==> src/rtl/hazard_pkg.sv <==
// Shared constants and types for the hazard/stall controller.
package hazard_pkg;

    localparam int unsigned UNIT_LSU          = 0;
    localparam int unsigned UNIT_MUL          = 1;
    localparam int unsigned DEFAULT_NUM_UNITS = 2;

    // Bit i set makes unit i blocking; wider than any practical unit count.
    localparam logic [31:0] DEFAULT_BLOCKING_MASK = 32'h0000_0001;

    typedef enum logic {
        UNIT_IDLE = 1'b0,
        UNIT_BUSY = 1'b1
    } unit_state_e;

endpackage

==> src/rtl/hazard_scoreboard_if.sv <==
// Pipeline status in, stall/flush/forward controls out.
interface hazard_scoreboard_if #(
    parameter int unsigned NUM_UNITS = 2,
    parameter int unsigned REG_AW    = 5
);
    localparam int unsigned NUM_REGS = 1 << REG_AW;

    logic                 exe_valid;
    logic [REG_AW-1:0]    exe_rs1_addr;
    logic [REG_AW-1:0]    exe_rs2_addr;
    logic [REG_AW-1:0]    exe_rd_addr;
    logic                 exe_use_rs1;
    logic                 exe_use_rs2;
    logic                 exe_rd_wr;
    logic [NUM_UNITS-1:0] exe_unit_req;
    logic                 exe_new_pc_req;
    logic [NUM_UNITS-1:0] unit_ack;
    logic [REG_AW-1:0]    lsu_rd_addr;
    logic                 lsu_rd_wr;
    logic                 lsu_late;
    logic [REG_AW-1:0]    wrb_rd_addr;
    logic                 wrb_rd_wr;
    logic                 wrb_sb_clr;
    logic                 csr_new_pc_req;
    logic                 csr_wfi_req;

    logic                 fwd_lsu_rs1;
    logic                 fwd_lsu_rs2;
    logic                 fwd_wrb_rs1;
    logic                 fwd_wrb_rs2;
    logic                 pipe_stall;
    logic                 exe2lsu_stall;
    logic                 if2id_flush;
    logic                 id2exe_flush;
    logic                 exe2lsu_flush;
    logic                 lsu_flush;
    logic                 exe_new_pc_out;
    logic                 csr_new_pc_out;
    logic [NUM_UNITS-1:0] unit_busy;
    logic [NUM_REGS-1:0]  sb_busy;
    logic                 stall_timeout;

    // Pipeline side: drives status, consumes controls.
    modport master (
        output exe_valid, exe_rs1_addr, exe_rs2_addr, exe_rd_addr,
               exe_use_rs1, exe_use_rs2, exe_rd_wr, exe_unit_req, exe_new_pc_req,
               unit_ack, lsu_rd_addr, lsu_rd_wr, lsu_late,
               wrb_rd_addr, wrb_rd_wr, wrb_sb_clr, csr_new_pc_req, csr_wfi_req,
        input  fwd_lsu_rs1, fwd_lsu_rs2, fwd_wrb_rs1, fwd_wrb_rs2,
               pipe_stall, exe2lsu_stall, if2id_flush, id2exe_flush,
               exe2lsu_flush, lsu_flush, exe_new_pc_out, csr_new_pc_out,
               unit_busy, sb_busy, stall_timeout
    );

    // Controller side.
    modport slave (
        input  exe_valid, exe_rs1_addr, exe_rs2_addr, exe_rd_addr,
               exe_use_rs1, exe_use_rs2, exe_rd_wr, exe_unit_req, exe_new_pc_req,
               unit_ack, lsu_rd_addr, lsu_rd_wr, lsu_late,
               wrb_rd_addr, wrb_rd_wr, wrb_sb_clr, csr_new_pc_req, csr_wfi_req,
        output fwd_lsu_rs1, fwd_lsu_rs2, fwd_wrb_rs1, fwd_wrb_rs2,
               pipe_stall, exe2lsu_stall, if2id_flush, id2exe_flush,
               exe2lsu_flush, lsu_flush, exe_new_pc_out, csr_new_pc_out,
               unit_busy, sb_busy, stall_timeout
    );

endinterface

==> src/rtl/mc_unit_tracker.sv <==
// Tracks whether one multi-cycle unit has work in flight.
module mc_unit_tracker
    import hazard_pkg::*;
(
    input  logic clk,
    input  logic rst_n,
    input  logic acc_i,
    input  logic ack_i,
    input  logic flush_i,
    output logic busy_o
);

    unit_state_e state_q, state_d;

    // State register.
    always_ff @(posedge clk or negedge rst_n) begin
        if (!rst_n) state_q <= UNIT_IDLE;
        else        state_q <= state_d;
    end

    // Start on an accepted request unless it completes immediately; flush squashes.
    always_comb begin
        state_d = state_q;
        unique case (state_q)
            UNIT_IDLE: if (acc_i && !ack_i) state_d = UNIT_BUSY;
            UNIT_BUSY: if (ack_i)           state_d = UNIT_IDLE;
        endcase
        if (flush_i) state_d = UNIT_IDLE;
    end

    assign busy_o = (state_q == UNIT_BUSY);

endmodule

==> src/rtl/hazard_scoreboard.sv <==
// Forwarding, hazard detection and stall/flush control beside the pipeline registers.
module hazard_scoreboard
    import hazard_pkg::*;
#(
    parameter int unsigned          NUM_UNITS     = DEFAULT_NUM_UNITS,
    parameter logic [NUM_UNITS-1:0] BLOCKING_MASK = NUM_UNITS'(DEFAULT_BLOCKING_MASK),
    parameter int unsigned          REG_AW        = 5,
    parameter int unsigned          WDOG_W        = 8
) (
    input logic                clk,
    input logic                rst_n,
    hazard_scoreboard_if.slave hz
);

    localparam int unsigned NUM_REGS = 1 << REG_AW;

    logic lsu_hit_rs1, lsu_hit_rs2, wrb_hit_rs1, wrb_hit_rs2;
    logic ld_use_raw, ld_use, sb_hazard, struct_hazard;
    logic busy_stall, pre_stall, blk_stall, pipe_stall;
    logic flush_lsu, redirect, front_flush;
    logic [NUM_UNITS-1:0] unit_busy, acc_blk, acc_nb, acc;
    logic [NUM_REGS-1:0]  sb_q, sb_d;
    logic [WDOG_W-1:0]    wdog_q, wdog_d;
    logic                 timeout_q, timeout_d;

    // Operand matches against the LSU and WRB destinations; x0 never matches.
    assign lsu_hit_rs1 = (hz.exe_rs1_addr != '0) & (hz.exe_rs1_addr == hz.lsu_rd_addr) & hz.lsu_rd_wr;
    assign lsu_hit_rs2 = (hz.exe_rs2_addr != '0) & (hz.exe_rs2_addr == hz.lsu_rd_addr) & hz.lsu_rd_wr;
    assign wrb_hit_rs1 = (hz.exe_rs1_addr != '0) & (hz.exe_rs1_addr == hz.wrb_rd_addr) & hz.wrb_rd_wr;
    assign wrb_hit_rs2 = (hz.exe_rs2_addr != '0) & (hz.exe_rs2_addr == hz.wrb_rd_addr) & hz.wrb_rd_wr;

    assign ld_use_raw = hz.exe_valid & hz.lsu_late &
                        ((lsu_hit_rs1 & hz.exe_use_rs1) | (lsu_hit_rs2 & hz.exe_use_rs2));

    assign sb_hazard = hz.exe_valid & ((hz.exe_use_rs1 & sb_q[hz.exe_rs1_addr]) |
                                       (hz.exe_use_rs2 & sb_q[hz.exe_rs2_addr]) |
                                       (hz.exe_rd_wr   & sb_q[hz.exe_rd_addr]));

    assign struct_hazard = hz.exe_valid & (|(hz.exe_unit_req & unit_busy & ~BLOCKING_MASK));
    assign flush_lsu     = hz.csr_new_pc_req | hz.csr_wfi_req;

    // A blocking request stalls the very instruction that issues it, so its
    // acceptance is judged against every other stall source to avoid a loop.
    assign busy_stall = |(unit_busy & BLOCKING_MASK & ~hz.unit_ack);
    assign pre_stall  = busy_stall | ld_use_raw | sb_hazard | struct_hazard;
    assign acc_blk    = {NUM_UNITS{hz.exe_valid & ~pre_stall & ~flush_lsu}} & hz.exe_unit_req & BLOCKING_MASK;
    assign blk_stall  = |((unit_busy | acc_blk) & BLOCKING_MASK & ~hz.unit_ack);
    assign pipe_stall = blk_stall | pre_stall;
    assign ld_use     = ld_use_raw & ~blk_stall;

    assign redirect    = hz.exe_new_pc_req & ~pipe_stall;
    assign front_flush = redirect | flush_lsu;
    assign acc_nb      = {NUM_UNITS{hz.exe_valid & ~pipe_stall & ~front_flush}} & hz.exe_unit_req & ~BLOCKING_MASK;
    assign acc         = acc_blk | acc_nb;

    // One busy tracker per multi-cycle unit.
    for (genvar gi = 0; gi < int'(NUM_UNITS); gi++) begin : g_unit
        mc_unit_tracker u_trk (
            .clk     (clk),
            .rst_n   (rst_n),
            .acc_i   (acc[gi]),
            .ack_i   (hz.unit_ack[gi]),
            .flush_i (flush_lsu),
            .busy_o  (unit_busy[gi])
        );
    end

    // Scoreboard next state: retire clear first so a same-cycle set wins.
    always_comb begin
        sb_d = sb_q;
        if (hz.wrb_sb_clr & hz.wrb_rd_wr) sb_d[hz.wrb_rd_addr] = 1'b0;
        if ((|acc_nb) & hz.exe_rd_wr & (hz.exe_rd_addr != '0)) sb_d[hz.exe_rd_addr] = 1'b1;
        if (flush_lsu) sb_d = '0;
        sb_d[0] = 1'b0;
    end

    // Watchdog counts consecutive stalled cycles and latches a sticky timeout.
    always_comb begin
        wdog_d    = wdog_q;
        timeout_d = timeout_q;
        if (flush_lsu | ~pipe_stall) wdog_d = '0;
        else if (wdog_q != '1)       wdog_d = wdog_q + WDOG_W'(1);
        if (wdog_d == '1)            timeout_d = 1'b1;
    end

    // Registered scoreboard and watchdog state.
    always_ff @(posedge clk or negedge rst_n) begin
        if (!rst_n) begin
            sb_q      <= '0;
            wdog_q    <= '0;
            timeout_q <= 1'b0;
        end else begin
            sb_q      <= sb_d;
            wdog_q    <= wdog_d;
            timeout_q <= timeout_d;
        end
    end

    assign hz.fwd_lsu_rs1    = lsu_hit_rs1 & ~hz.lsu_late;
    assign hz.fwd_lsu_rs2    = lsu_hit_rs2 & ~hz.lsu_late;
    assign hz.fwd_wrb_rs1    = wrb_hit_rs1;
    assign hz.fwd_wrb_rs2    = wrb_hit_rs2;
    assign hz.pipe_stall     = pipe_stall;
    assign hz.exe2lsu_stall  = blk_stall;
    assign hz.if2id_flush    = front_flush;
    assign hz.id2exe_flush   = front_flush;
    assign hz.exe2lsu_flush  = ((ld_use | sb_hazard | struct_hazard) & ~blk_stall) | flush_lsu;
    assign hz.lsu_flush      = flush_lsu;
    assign hz.exe_new_pc_out = redirect & ~hz.csr_new_pc_req;
    assign hz.csr_new_pc_out = hz.csr_new_pc_req;
    assign hz.unit_busy      = unit_busy;
    assign hz.sb_busy        = sb_q;
    assign hz.stall_timeout  = timeout_q;

endmodule
==> src/flat_wrapper.sv <==
// flat-port wrapper written by rule: the top's interface ports become plain ports
module hazard_scoreboard_flat import hazard_pkg::*;
#(
    parameter int unsigned          NUM_UNITS     = DEFAULT_NUM_UNITS,
    parameter logic [NUM_UNITS-1:0] BLOCKING_MASK = NUM_UNITS'(DEFAULT_BLOCKING_MASK),
    parameter int unsigned          REG_AW        = 5,
    parameter int unsigned          WDOG_W        = 8
)
  (clk, rst_n, hz_exe_valid, hz_exe_rs1_addr, hz_exe_rs2_addr, hz_exe_rd_addr, hz_exe_use_rs1, hz_exe_use_rs2, hz_exe_rd_wr, hz_exe_unit_req, hz_exe_new_pc_req, hz_unit_ack, hz_lsu_rd_addr, hz_lsu_rd_wr, hz_lsu_late, hz_wrb_rd_addr, hz_wrb_rd_wr, hz_wrb_sb_clr, hz_csr_new_pc_req, hz_csr_wfi_req, hz_fwd_lsu_rs1, hz_fwd_lsu_rs2, hz_fwd_wrb_rs1, hz_fwd_wrb_rs2, hz_pipe_stall, hz_exe2lsu_stall, hz_if2id_flush, hz_id2exe_flush, hz_exe2lsu_flush, hz_lsu_flush, hz_exe_new_pc_out, hz_csr_new_pc_out, hz_unit_busy, hz_sb_busy, hz_stall_timeout);
  hazard_scoreboard_if #(.NUM_UNITS(NUM_UNITS), .REG_AW(REG_AW)) hz_i ();
  input logic clk;
  input logic rst_n;
  input wire logic [$bits(hz_i.exe_valid)-1:0] hz_exe_valid;
  input wire logic [$bits(hz_i.exe_rs1_addr)-1:0] hz_exe_rs1_addr;
  input wire logic [$bits(hz_i.exe_rs2_addr)-1:0] hz_exe_rs2_addr;
  input wire logic [$bits(hz_i.exe_rd_addr)-1:0] hz_exe_rd_addr;
  input wire logic [$bits(hz_i.exe_use_rs1)-1:0] hz_exe_use_rs1;
  input wire logic [$bits(hz_i.exe_use_rs2)-1:0] hz_exe_use_rs2;
  input wire logic [$bits(hz_i.exe_rd_wr)-1:0] hz_exe_rd_wr;
  input wire logic [$bits(hz_i.exe_unit_req)-1:0] hz_exe_unit_req;
  input wire logic [$bits(hz_i.exe_new_pc_req)-1:0] hz_exe_new_pc_req;
  input wire logic [$bits(hz_i.unit_ack)-1:0] hz_unit_ack;
  input wire logic [$bits(hz_i.lsu_rd_addr)-1:0] hz_lsu_rd_addr;
  input wire logic [$bits(hz_i.lsu_rd_wr)-1:0] hz_lsu_rd_wr;
  input wire logic [$bits(hz_i.lsu_late)-1:0] hz_lsu_late;
  input wire logic [$bits(hz_i.wrb_rd_addr)-1:0] hz_wrb_rd_addr;
  input wire logic [$bits(hz_i.wrb_rd_wr)-1:0] hz_wrb_rd_wr;
  input wire logic [$bits(hz_i.wrb_sb_clr)-1:0] hz_wrb_sb_clr;
  input wire logic [$bits(hz_i.csr_new_pc_req)-1:0] hz_csr_new_pc_req;
  input wire logic [$bits(hz_i.csr_wfi_req)-1:0] hz_csr_wfi_req;
  output wire logic [$bits(hz_i.fwd_lsu_rs1)-1:0] hz_fwd_lsu_rs1;
  output wire logic [$bits(hz_i.fwd_lsu_rs2)-1:0] hz_fwd_lsu_rs2;
  output wire logic [$bits(hz_i.fwd_wrb_rs1)-1:0] hz_fwd_wrb_rs1;
  output wire logic [$bits(hz_i.fwd_wrb_rs2)-1:0] hz_fwd_wrb_rs2;
  output wire logic [$bits(hz_i.pipe_stall)-1:0] hz_pipe_stall;
  output wire logic [$bits(hz_i.exe2lsu_stall)-1:0] hz_exe2lsu_stall;
  output wire logic [$bits(hz_i.if2id_flush)-1:0] hz_if2id_flush;
  output wire logic [$bits(hz_i.id2exe_flush)-1:0] hz_id2exe_flush;
  output wire logic [$bits(hz_i.exe2lsu_flush)-1:0] hz_exe2lsu_flush;
  output wire logic [$bits(hz_i.lsu_flush)-1:0] hz_lsu_flush;
  output wire logic [$bits(hz_i.exe_new_pc_out)-1:0] hz_exe_new_pc_out;
  output wire logic [$bits(hz_i.csr_new_pc_out)-1:0] hz_csr_new_pc_out;
  output wire logic [$bits(hz_i.unit_busy)-1:0] hz_unit_busy;
  output wire logic [$bits(hz_i.sb_busy)-1:0] hz_sb_busy;
  output wire logic [$bits(hz_i.stall_timeout)-1:0] hz_stall_timeout;
  assign hz_i.exe_valid = hz_exe_valid;
  assign hz_i.exe_rs1_addr = hz_exe_rs1_addr;
  assign hz_i.exe_rs2_addr = hz_exe_rs2_addr;
  assign hz_i.exe_rd_addr = hz_exe_rd_addr;
  assign hz_i.exe_use_rs1 = hz_exe_use_rs1;
  assign hz_i.exe_use_rs2 = hz_exe_use_rs2;
  assign hz_i.exe_rd_wr = hz_exe_rd_wr;
  assign hz_i.exe_unit_req = hz_exe_unit_req;
  assign hz_i.exe_new_pc_req = hz_exe_new_pc_req;
  assign hz_i.unit_ack = hz_unit_ack;
  assign hz_i.lsu_rd_addr = hz_lsu_rd_addr;
  assign hz_i.lsu_rd_wr = hz_lsu_rd_wr;
  assign hz_i.lsu_late = hz_lsu_late;
  assign hz_i.wrb_rd_addr = hz_wrb_rd_addr;
  assign hz_i.wrb_rd_wr = hz_wrb_rd_wr;
  assign hz_i.wrb_sb_clr = hz_wrb_sb_clr;
  assign hz_i.csr_new_pc_req = hz_csr_new_pc_req;
  assign hz_i.csr_wfi_req = hz_csr_wfi_req;
  assign hz_fwd_lsu_rs1 = hz_i.fwd_lsu_rs1;
  assign hz_fwd_lsu_rs2 = hz_i.fwd_lsu_rs2;
  assign hz_fwd_wrb_rs1 = hz_i.fwd_wrb_rs1;
  assign hz_fwd_wrb_rs2 = hz_i.fwd_wrb_rs2;
  assign hz_pipe_stall = hz_i.pipe_stall;
  assign hz_exe2lsu_stall = hz_i.exe2lsu_stall;
  assign hz_if2id_flush = hz_i.if2id_flush;
  assign hz_id2exe_flush = hz_i.id2exe_flush;
  assign hz_exe2lsu_flush = hz_i.exe2lsu_flush;
  assign hz_lsu_flush = hz_i.lsu_flush;
  assign hz_exe_new_pc_out = hz_i.exe_new_pc_out;
  assign hz_csr_new_pc_out = hz_i.csr_new_pc_out;
  assign hz_unit_busy = hz_i.unit_busy;
  assign hz_sb_busy = hz_i.sb_busy;
  assign hz_stall_timeout = hz_i.stall_timeout;
  hazard_scoreboard #(.NUM_UNITS(NUM_UNITS), .BLOCKING_MASK(BLOCKING_MASK), .REG_AW(REG_AW), .WDOG_W(WDOG_W)) u_core (.clk(clk), .rst_n(rst_n), .hz(hz_i));
endmodule
==> config.mk <==
export PLATFORM = ihp-sg13g2
export DESIGN_NAME = hazard_scoreboard_flat
export DESIGN_NICKNAME = d
export VERILOG_FILES = /design/src/rtl/hazard_pkg.sv /design/src/rtl/hazard_scoreboard_if.sv /design/src/rtl/mc_unit_tracker.sv /design/src/rtl/hazard_scoreboard.sv /design/src/flat_wrapper.sv
export SDC_FILE = /design/constraint.sdc
export NUM_CORES = 1
export LEC_CHECK = 0
export BUFFER_PORTS_ARGS = -buffer_cell sg13g2_buf_2
export CORE_UTILIZATION = 26
export CTS_CLUSTER_DIAMETER = 60
export DETAILED_ROUTE_END_ITERATION = 10
export GPL_TIMING_DRIVEN = 0
export SLEW_MARGIN = 20
export SYNTH_ARGS = -nofsm -noshare
export SYNTH_HDL_FRONTEND = slang
export SYNTH_SLANG_ARGS = --single-unit
==> constraint.sdc <==
create_clock -name clk -period 1.4 [get_ports clk]
set_input_delay 0.07 -clock clk [delete_from_list [all_inputs] [get_ports clk]]
set_output_delay 0.07 -clock clk [all_outputs]
set_load 0.01 [all_outputs]
==> results of run 1 <==
[tightest hold or removal path: stages]
cell and delay [ns]:
sg13g2_buf_2 0.05, sg13g2_nand2b_1 0.06, sg13g2_a21oi_1 0.03
[power by group through the flow]
stage,clock [mW],sequential (mW),combinational (mW)
5_1_grt,0.889,1.63,0.454
3_3_place_gp,0,1.64,0.360
2_1_floorplan,0,1.64,0.253
3_5_place_dp,0,1.64,0.388
6_report,0.830,1.63,0.422
4_1_cts,0.838,1.63,0.406
[cells in the mapped netlist]
cell	instances
sg13g2_nand2_1	55
sg13g2_nand3_1	54
sg13g2_dfrbpq_1	42
sg13g2_o21ai_1	42
sg13g2_buf_1	18
sg13g2_inv_1	18
sg13g2_nor2_1	18
sg13g2_a21oi_1	16
sg13g2_mux2_1	15
sg13g2_nand2b_1	15
sg13g2_xor2_1	14
sg13g2_nor4_1	13
sg13g2_mux4_1	12
sg13g2_nor3_1	12
sg13g2_and2_1	10
sg13g2_buf_8	10
sg13g2_buf_4	9
sg13g2_nand4_1	8
sg13g2_nor2b_1	7
sg13g2_a21o_1	6
sg13g2_a221oi_1	5
sg13g2_and3_1	5
sg13g2_or2_1	5
sg13g2_xnor2_1	4
sg13g2_a22oi_1	3
sg13g2_dlygate4sd2_1	3
sg13g2_nor4_2	3
sg13g2_and4_1	2
sg13g2_buf_16	2
sg13g2_inv_2	2
sg13g2_mux2_2	2
sg13g2_or3_1	2
sg13g2_a21oi_2	1
sg13g2_and4_2	1
sg13g2_nor3_2	1
sg13g2_or2_2	1
sg13g2_or3_2	1
sg13g2_tielo	1
[what timing repair did]
action | in CTS | in global routing
gates cloned | 0 | 0
gates resized for setup | 26 | 7
hold buffers | 0 | 0
endpoints found under the setup margin | 48 | 48
setup buffers | 20 | 16
pin swaps | 25 | 5
[metal layers]
layer   track usage  vias up
Metal5            0        -
Metal2       0.1720     1781
Metal4     0.004183        0
Metal3       0.1009      157
Metal1            -     1875
[worst paths after layout]
path	from	to	slack, ns	cells after the start
max	u_core.hz.sb_busy[31]	hz_if2id_flush	-0.30	12
min	hz_unit_ack[1]	u_core.g_unit[1].u_trk.busy_o	0.07	3
max reg2reg	u_core.hz.sb_busy[31]	u_core.hz.sb_busy[9]	-0.24	12
min reg2reg	u_core.hz.stall_timeout	u_core.hz.stall_timeout	0.29	2
max in group asynchronous	rst_n	u_core.hz.sb_busy[21]	0.65	4
min in group asynchronous	rst_n	u_core.hz.sb_busy[31]	0.18	2
[sequential cells by signal, indices dropped and copies added (netlist names)]
signal,cells
u_core.hz.sb_busy,31
u_core.hz.stall_timeout,1
u_core.wdog_q,8
u_core.g_unit.u_trk.busy_o,2
[through the flow]
stage	hold WS [ns]	instances	total power, mW
2_1_floorplan	0.1670	438	1.894
3_3_place_gp	0.2452	509	2.000
3_5_place_dp	0.2503	537	2.028
4_1_cts	0.05914	572	2.870
5_1_grt	0.06182	588	2.968
6_report	0.06866	588	2.877
[layout make-up]
class | count | share of cell area
plain buffers | 41 | 0.07698
clock buffers | 10 | 0.02731
clock inverters | 6 | 0.004063
inverters | 20 | 0.01400
multi-input cells | 333 | 0.4661
flip-flops and latches | 42 | 0.2621
tie cells | 1 | 0.0009029
repair buffers | 135 | 0.1485
[cells by family after synthesis]
group,synth area share
multiplexers,0.1184
other,0.001117
AO/OA/AOI/OAI,0.1112
buffers and inverters,0.1145
flip-flops,0.3168
XOR/XNOR,0.04022
AND/OR/NAND/NOR,0.2978
==> run_results.csv, run 1 <==
group,metric,value,unit
die,floorplan.core_area,0.02440,mm^2
cells_and_area,layout-drive-gt1-share,0.2823,
placement,placement.cell_area,0.007385,mm^2
cells_and_area,post-route-cell-area,0.008038,mm^2
timing,final_period_minus_worst_setup_slack,1.704,ns
timing,grt_setup_unrepaired,"true",
timing,hold_viol,0,
die,area_of_the_die,0.03727,mm^2
pwr,power.share.switching,0.1904,
cells_and_area,final_common_cell,"sg13g2_buf_2",
cells_and_area,regArea,0.002107,mm^2
setup_path,end_kind,"primary output",
timing,fmaxAchievable,586.9,MHz
logic_synthesis,mappedNetlistNets,480,
die,die_x,193.1,um
die,placement_rows,41,
clock_tree,tritoncts,"built",
pwr,ir_drop_worst_vdd,9639,uV
die,n_tap_cell,0,
pwr,intPower,2.329,mW
logic_synthesis,synth_top_area_share,0.3168,
outcome,violations,"setup timing",
logic_synthesis,netlist_top_cells_area,"sg13g2_dfrbpq_1 (32%), sg13g2_nand3_1 (7.5%), sg13g2_mux4_1 (7.0%)",
route,routed_vias,3813,
route,routed-wl-metal4,1161,um
setup_path,critical_path.startpoint_type,"flip-flop",
timing,final.setup_skew,0.002683,ns
setup_path,crit_path_max_cell_delay,0.19,ns
pwr,power.net_switching,547.8,uW
cells_and_area,antenna-diode-count,0,
timing,setup_viol_count_final,48,
global_route,grt_max_degree,9,
setup_path,timing.critical_path.cells,"buf_1 -> mux4_1 -> nor2_1 -> nor4_1 -> or3_1 -> nor4_2 -> buf_2 -> buf_8 -> a21oi_2 -> o21ai_1 -> buf_2 -> buf_8",
clock_tree,clock-sinks,42,
timing,timing_worst_slew_pin_value,0.6963,ns
timing,finalWorstSetupSlack,-0.3039,ns
cells_and_area,layout_common_cells,"sg13g2_buf_2 (83), sg13g2_buf_1 (67), sg13g2_nand2_1 (55)",
logic_synthesis,yosysUniqueCellTypes,38,
die,initial_core_util,0.2662,
route,drt-initial-drc-count,365,
global_route,global_route.usage.total,0.06736,
cells_and_area,nNetsFinal,625,
route,route.detailed.drc,0,
placement,dpl.hpwl,14690,um
timing,slew_viol_final,0,
setup_path,worst-setup-path-type,"flip-flop to primary output",
route,drt_metal2_wl,9572,um
outcome,run_status,"complete, but fails checks",
route,ratio_of_routed_vias_to_standard_cells,6.485,
clock_tree,h-tree-depth,3,
route,first_pass_iters,5,
die,die_height,193.1,um
logic_synthesis,yosysTopAreaCell,"sg13g2_dfrbpq_1",
pwr,power.share.combinational,0.147,
placement,globalplace.congestion,0.4885,
global_route,grt_antenna_before_repair,0,
cells_and_area,final_core_util,0.3294,
pwr,sequential_share_of_power,0.565,
die,floorplan.io_pins,89,
setup_path,timing.critical_path.fanout_max,4,
cells_and_area,multiInputGateArea,0.003747,mm^2
logic_synthesis,sequential_element_share_of_the_synthesized_area,0.3168,
job,cap_viol_max_count,0,
pwr,static-leakage-power,1063,nW
clock_tree,cts_inserted_buffers,9,
route,postRouteAntennaNets,0,
setup_path,timing.critical_path.buf_inv,5,
route,dr.max_layer_used,"Metal4",
route,routed_wirelength_normalized_by_instance_count,32.03,um
setup_path,worst_endpoint_required_time,1.33,ns
hold_path,worst_hold_path_type,"primary input to flip-flop",
clock_tree,clock_tree.root_cell,"sg13g2_buf_8",
timing,fin_setup_tns,-9.976,ns
placement,dp_worst_setup_slack,-0.8730,ns
clock_tree,worst_skew_pair.late_latency,0.18,ns
clock_tree,clkSlewWorstSetupHoldPaths,0.03,ns
logic_synthesis,syn_area_per_cell,14.83,um^2
timing,slew_headroom,0.7223,
timing,number_of_max_fanout_violations_in_the_final_report,0,
timing,share_of_the_cycle_needed_by_the_critical_path_after_routing,1.217,
global_route,grt.overflow.total,0,
logic_synthesis,synthesis.yosys.warnings,1,
cells_and_area,fillCellCount,1635,
logic_synthesis,synth.cell_area,0.006496,mm^2
global_route,via_count_of_the_first_global_routing_pass,3828,
logic_synthesis,synth.ff_latch_count,42,
setup_path,cp_data_arrival_time,1.63,ns
global_route,global_route_wire_length_before_repair,28240,um
clock_tree,clockBufferDepth,2,
placement,numPortBuffers,71,
route,routed_wl,18830,um
setup_path,path_delay_family,"buffers and inverters",
pwr,clockPowerShare,0.288,
pwr,power_per_cell_area,358.0,mW/mm^2
route,metal3_wirelength,8099,um
cells_and_area,flow.area_growth_from_synthesis,23.74,%
setup_path,cp_slowest_cell,"sg13g2_dfrbpq_2",
logic_synthesis,post_synth_inst_count,438,
Note: power is estimated with default switching activity, not from simulation.
==> run 2, diff against run 1 <==
Settings changed: CTS_CLUSTER_DIAMETER 60 to 150, REMOVE_ABC_BUFFERS set to 1.
==> run 2 against run 1 <==
Effect of this change:
- the run still ends with setup timing unresolved
- worst hold slack better by 0.010 ns
- wire length hardly changed
- first-iteration DRC count is 44% lower
- setup slack worse by 0.043 ns
- utilization is 0.59 points lower
- design area is 1.8% lower
- sequential cell count stayed put
- critical path depth is 3 lower
- register-to-register slack worse by 0.08 ns
- clock skew is 0.0013 ns higher
==> run_results.csv, run 2 (synthesis results as in run 1) <==
group,metric,value,unit
route,routed_wl,18850,um
timing,final.setup_skew,0.003979,ns
setup_path,path_delay_family,"simple AND/OR/NAND/NOR gates",
timing,slew_headroom,0.7162,
global_route,via_count_of_the_first_global_routing_pass,3881,
die,die_height,193.1,um
timing,fmaxAchievable,572.4,MHz
cells_and_area,flow.area_growth_from_synthesis,21.54,%
timing,timing_worst_slew_pin_value,0.7115,ns
cells_and_area,final_common_cell,"sg13g2_buf_2",
setup_path,cp_data_arrival_time,1.68,ns
pwr,static-leakage-power,1063,nW
timing,hold_viol,0,
cells_and_area,largest_register_ff_count,31,
clock_tree,worst_skew_pair.late_latency,0.17,ns
outcome,run_status,"complete, but fails checks",
route,drt-initial-drc-count,206,
timing,final_period_minus_worst_setup_slack,1.747,ns
setup_path,cp-startpoint,"u_core.hz.sb_busy[14]",
clock_tree,clkSlewWorstSetupHoldPaths,0.03,ns
route,first_pass_iters,5,
outcome,violations,"setup timing",
global_route,grt_antenna_before_repair,0,
clock_tree,tritoncts,"built",
die,floorplan.io_pins,89,
job,cap_viol_max_count,0,
route,route.detailed.drc,0,
placement,dpl.hpwl,13980,um
hold_path,worst_hold_path_type,"primary input to flip-flop",
timing,number_of_max_fanout_violations_in_the_final_report,0,
cells_and_area,fillCellCount,1659,
die,placement_rows,41,
clock_tree,h-tree-depth,3,
global_route,global_route.usage.total,0.06712,
timing,share_of_the_cycle_needed_by_the_critical_path_after_routing,1.248,
die,area_of_the_die,0.03727,mm^2
cells_and_area,layout-drive-gt1-share,0.3027,
timing,slew_viol_final,0,
pwr,power_per_cell_area,360.6,mW/mm^2
global_route,groute.layer.metal3.usage,0.1050,
placement,globalplace.congestion,0.5187,
global_route,global_route_wire_length_before_repair,28120,um
setup_path,timing.critical_path.buf_inv,2,
die,floorplan.core_area,0.02440,mm^2
timing,grt_setup_unrepaired,"true",
setup_path,reg2reg_depth,10,
pwr,ir_drop_worst_vdd,8156,uV
setup_path,crit_path_max_cell_delay,0.23,ns
global_route,grt.overflow.total,0,
setup_path,timing.critical_path.fanout_max,5,
setup_path,timing.critical_path.cells,"mux4_1 -> mux2_1 -> a21oi_2 -> a221oi_1 -> nor4_2 -> buf_2 -> a21oi_2 -> nor4_2 -> buf_2",
global_route,metal2_track_demand_over_resource,0.1664,
global_route,grt_max_degree,9,
die,die_x,193.1,um
setup_path,worst_endpoint_required_time,1.33,ns
cells_and_area,antenna-diode-count,0,
setup_path,critical_path.startpoint_type,"flip-flop",
setup_path,cp_slowest_cell,"sg13g2_nor4_2",
clock_tree,cts_inserted_buffers,9,
setup_path,end_kind,"primary output",
setup_path,worst-setup-path-type,"flip-flop to primary output",
setup_path,worst-path-stages,9,
clock_tree,clock-sinks,42,
cells_and_area,layout_common_cells,"sg13g2_buf_2 (102), sg13g2_buf_1 (61), sg13g2_nand2_1 (54), sg13g2_nand3_1 (54), sg13g2_o21ai_1 (42)",
route,routed_vias,3794,
placement,post-place-cells,519,
route,routed_wirelength_normalized_by_instance_count,32.05,um
die,n_tap_cell,0,
cells_and_area,final_core_util,0.3235,
cells_and_area,nNetsFinal,626,
global_route,gr-usage-metal4,0.003586,
route,ratio_of_routed_vias_to_standard_cells,6.452,
clock_tree,clockBufferDepth,2,
timing,setup_viol_count_final,48,
placement,numPortBuffers,87,
global_route,top_usage_layer,"Metal2",
clock_tree,clock_tree.root_cell,"sg13g2_buf_8",
route,postRouteAntennaNets,0,
cells_and_area,fin_cells,588,
setup_path,reg2reg_setup_slack,-0.32,ns
die,initial_core_util,0.2662,
hold_path,worstHoldPathCells,3,
setup_path,worst_flop_to_flop_path_startpoint,"u_core.hz.sb_busy[14]",
setup_path,timing.critical_path.to,"hz_exe_new_pc_out",
timing,finalWorstSetupSlack,-0.3470,ns
setup_path,worst_r2r_endpoint,"u_core.hz.sb_busy[11]",
==> run 2: area by class of cell <==
class                           count  area [um^2]  share of cell area
Clock buffer                        9        212.3             0.02689
Clock inverter                      6        32.66            0.004137
Inverter                           20        112.5             0.01425
Multi-Input combinational cell    333         3758              0.4760
Sequential cell                    42         2110              0.2673
Tie cell                            1        7.258           0.0009193
Timing Repair Buffer              177         1662              0.2105
==> run 2: what timing repair did <==
item,CTS,global route
hold buffers,0,0
setup buffers,168,4
gates cloned,0,0
gates resized for setup,68,7
endpoints found under the setup margin,48,48
pin swaps,39,14
==> run 2: routing by layer <==
metal | up-vias | routed length [um] | share of wire
Metal1 | 1880 | - | -
Metal2 | 1766 | 9590 | 0.51
Metal3 | 148 | 8279 | 0.44
Metal4 | 0 | 977 | 0.052
Metal5 | - | 0 | 0
==> run 2: worst min-delay path by stage <==
stage                           start                            end  slack, ns
floorplan           hz_csr_new_pc_req              hz_csr_new_pc_out       0.14
detailed placement     hz_unit_ack[1]  u_core.g_unit[1].u_trk.busy_o       0.26
global route           hz_unit_ack[1]  u_core.g_unit[1].u_trk.busy_o       0.07
CTS                    hz_unit_ack[1]  u_core.g_unit[1].u_trk.busy_o       0.07
finish                 hz_unit_ack[1]  u_core.g_unit[1].u_trk.busy_o       0.08
global placement       hz_unit_ack[1]  u_core.g_unit[1].u_trk.busy_o       0.25
==> run 2: stage by stage <==
step           setup slack, ns  area, um^2  TNS, ns  power [mW]  hold slack (ns)
5_1_grt                -0.4491        7894   -16.49       2.928          0.07053
4_1_cts                -0.2768        7869   -8.900       2.841          0.07197
6_report               -0.3470        7894   -12.42       2.846          0.07916
3_3_place_gp            -1.285        6653   -51.20       1.953           0.2525
3_5_place_dp            -1.047        6915   -43.36       1.981           0.2584
2_1_floorplan          -0.3937        5864   -14.07       1.796           0.1400
==> run 2: tightest hold or removal path, delay by kind of cell <==
kind | cells | cell delay [ns]
buf+inv | 1 | 0.06
simple gates | 1 | 0.06
compound gates | 1 | 0.03
==> run 2: power by group <==
part           total [mW]  switching (mW)  internal, mW
Clock               0.827           0.341         0.485
Combinational       0.393           0.207         0.186
Sequential           1.63         0.00135          1.62
Total                2.85           0.549          2.30
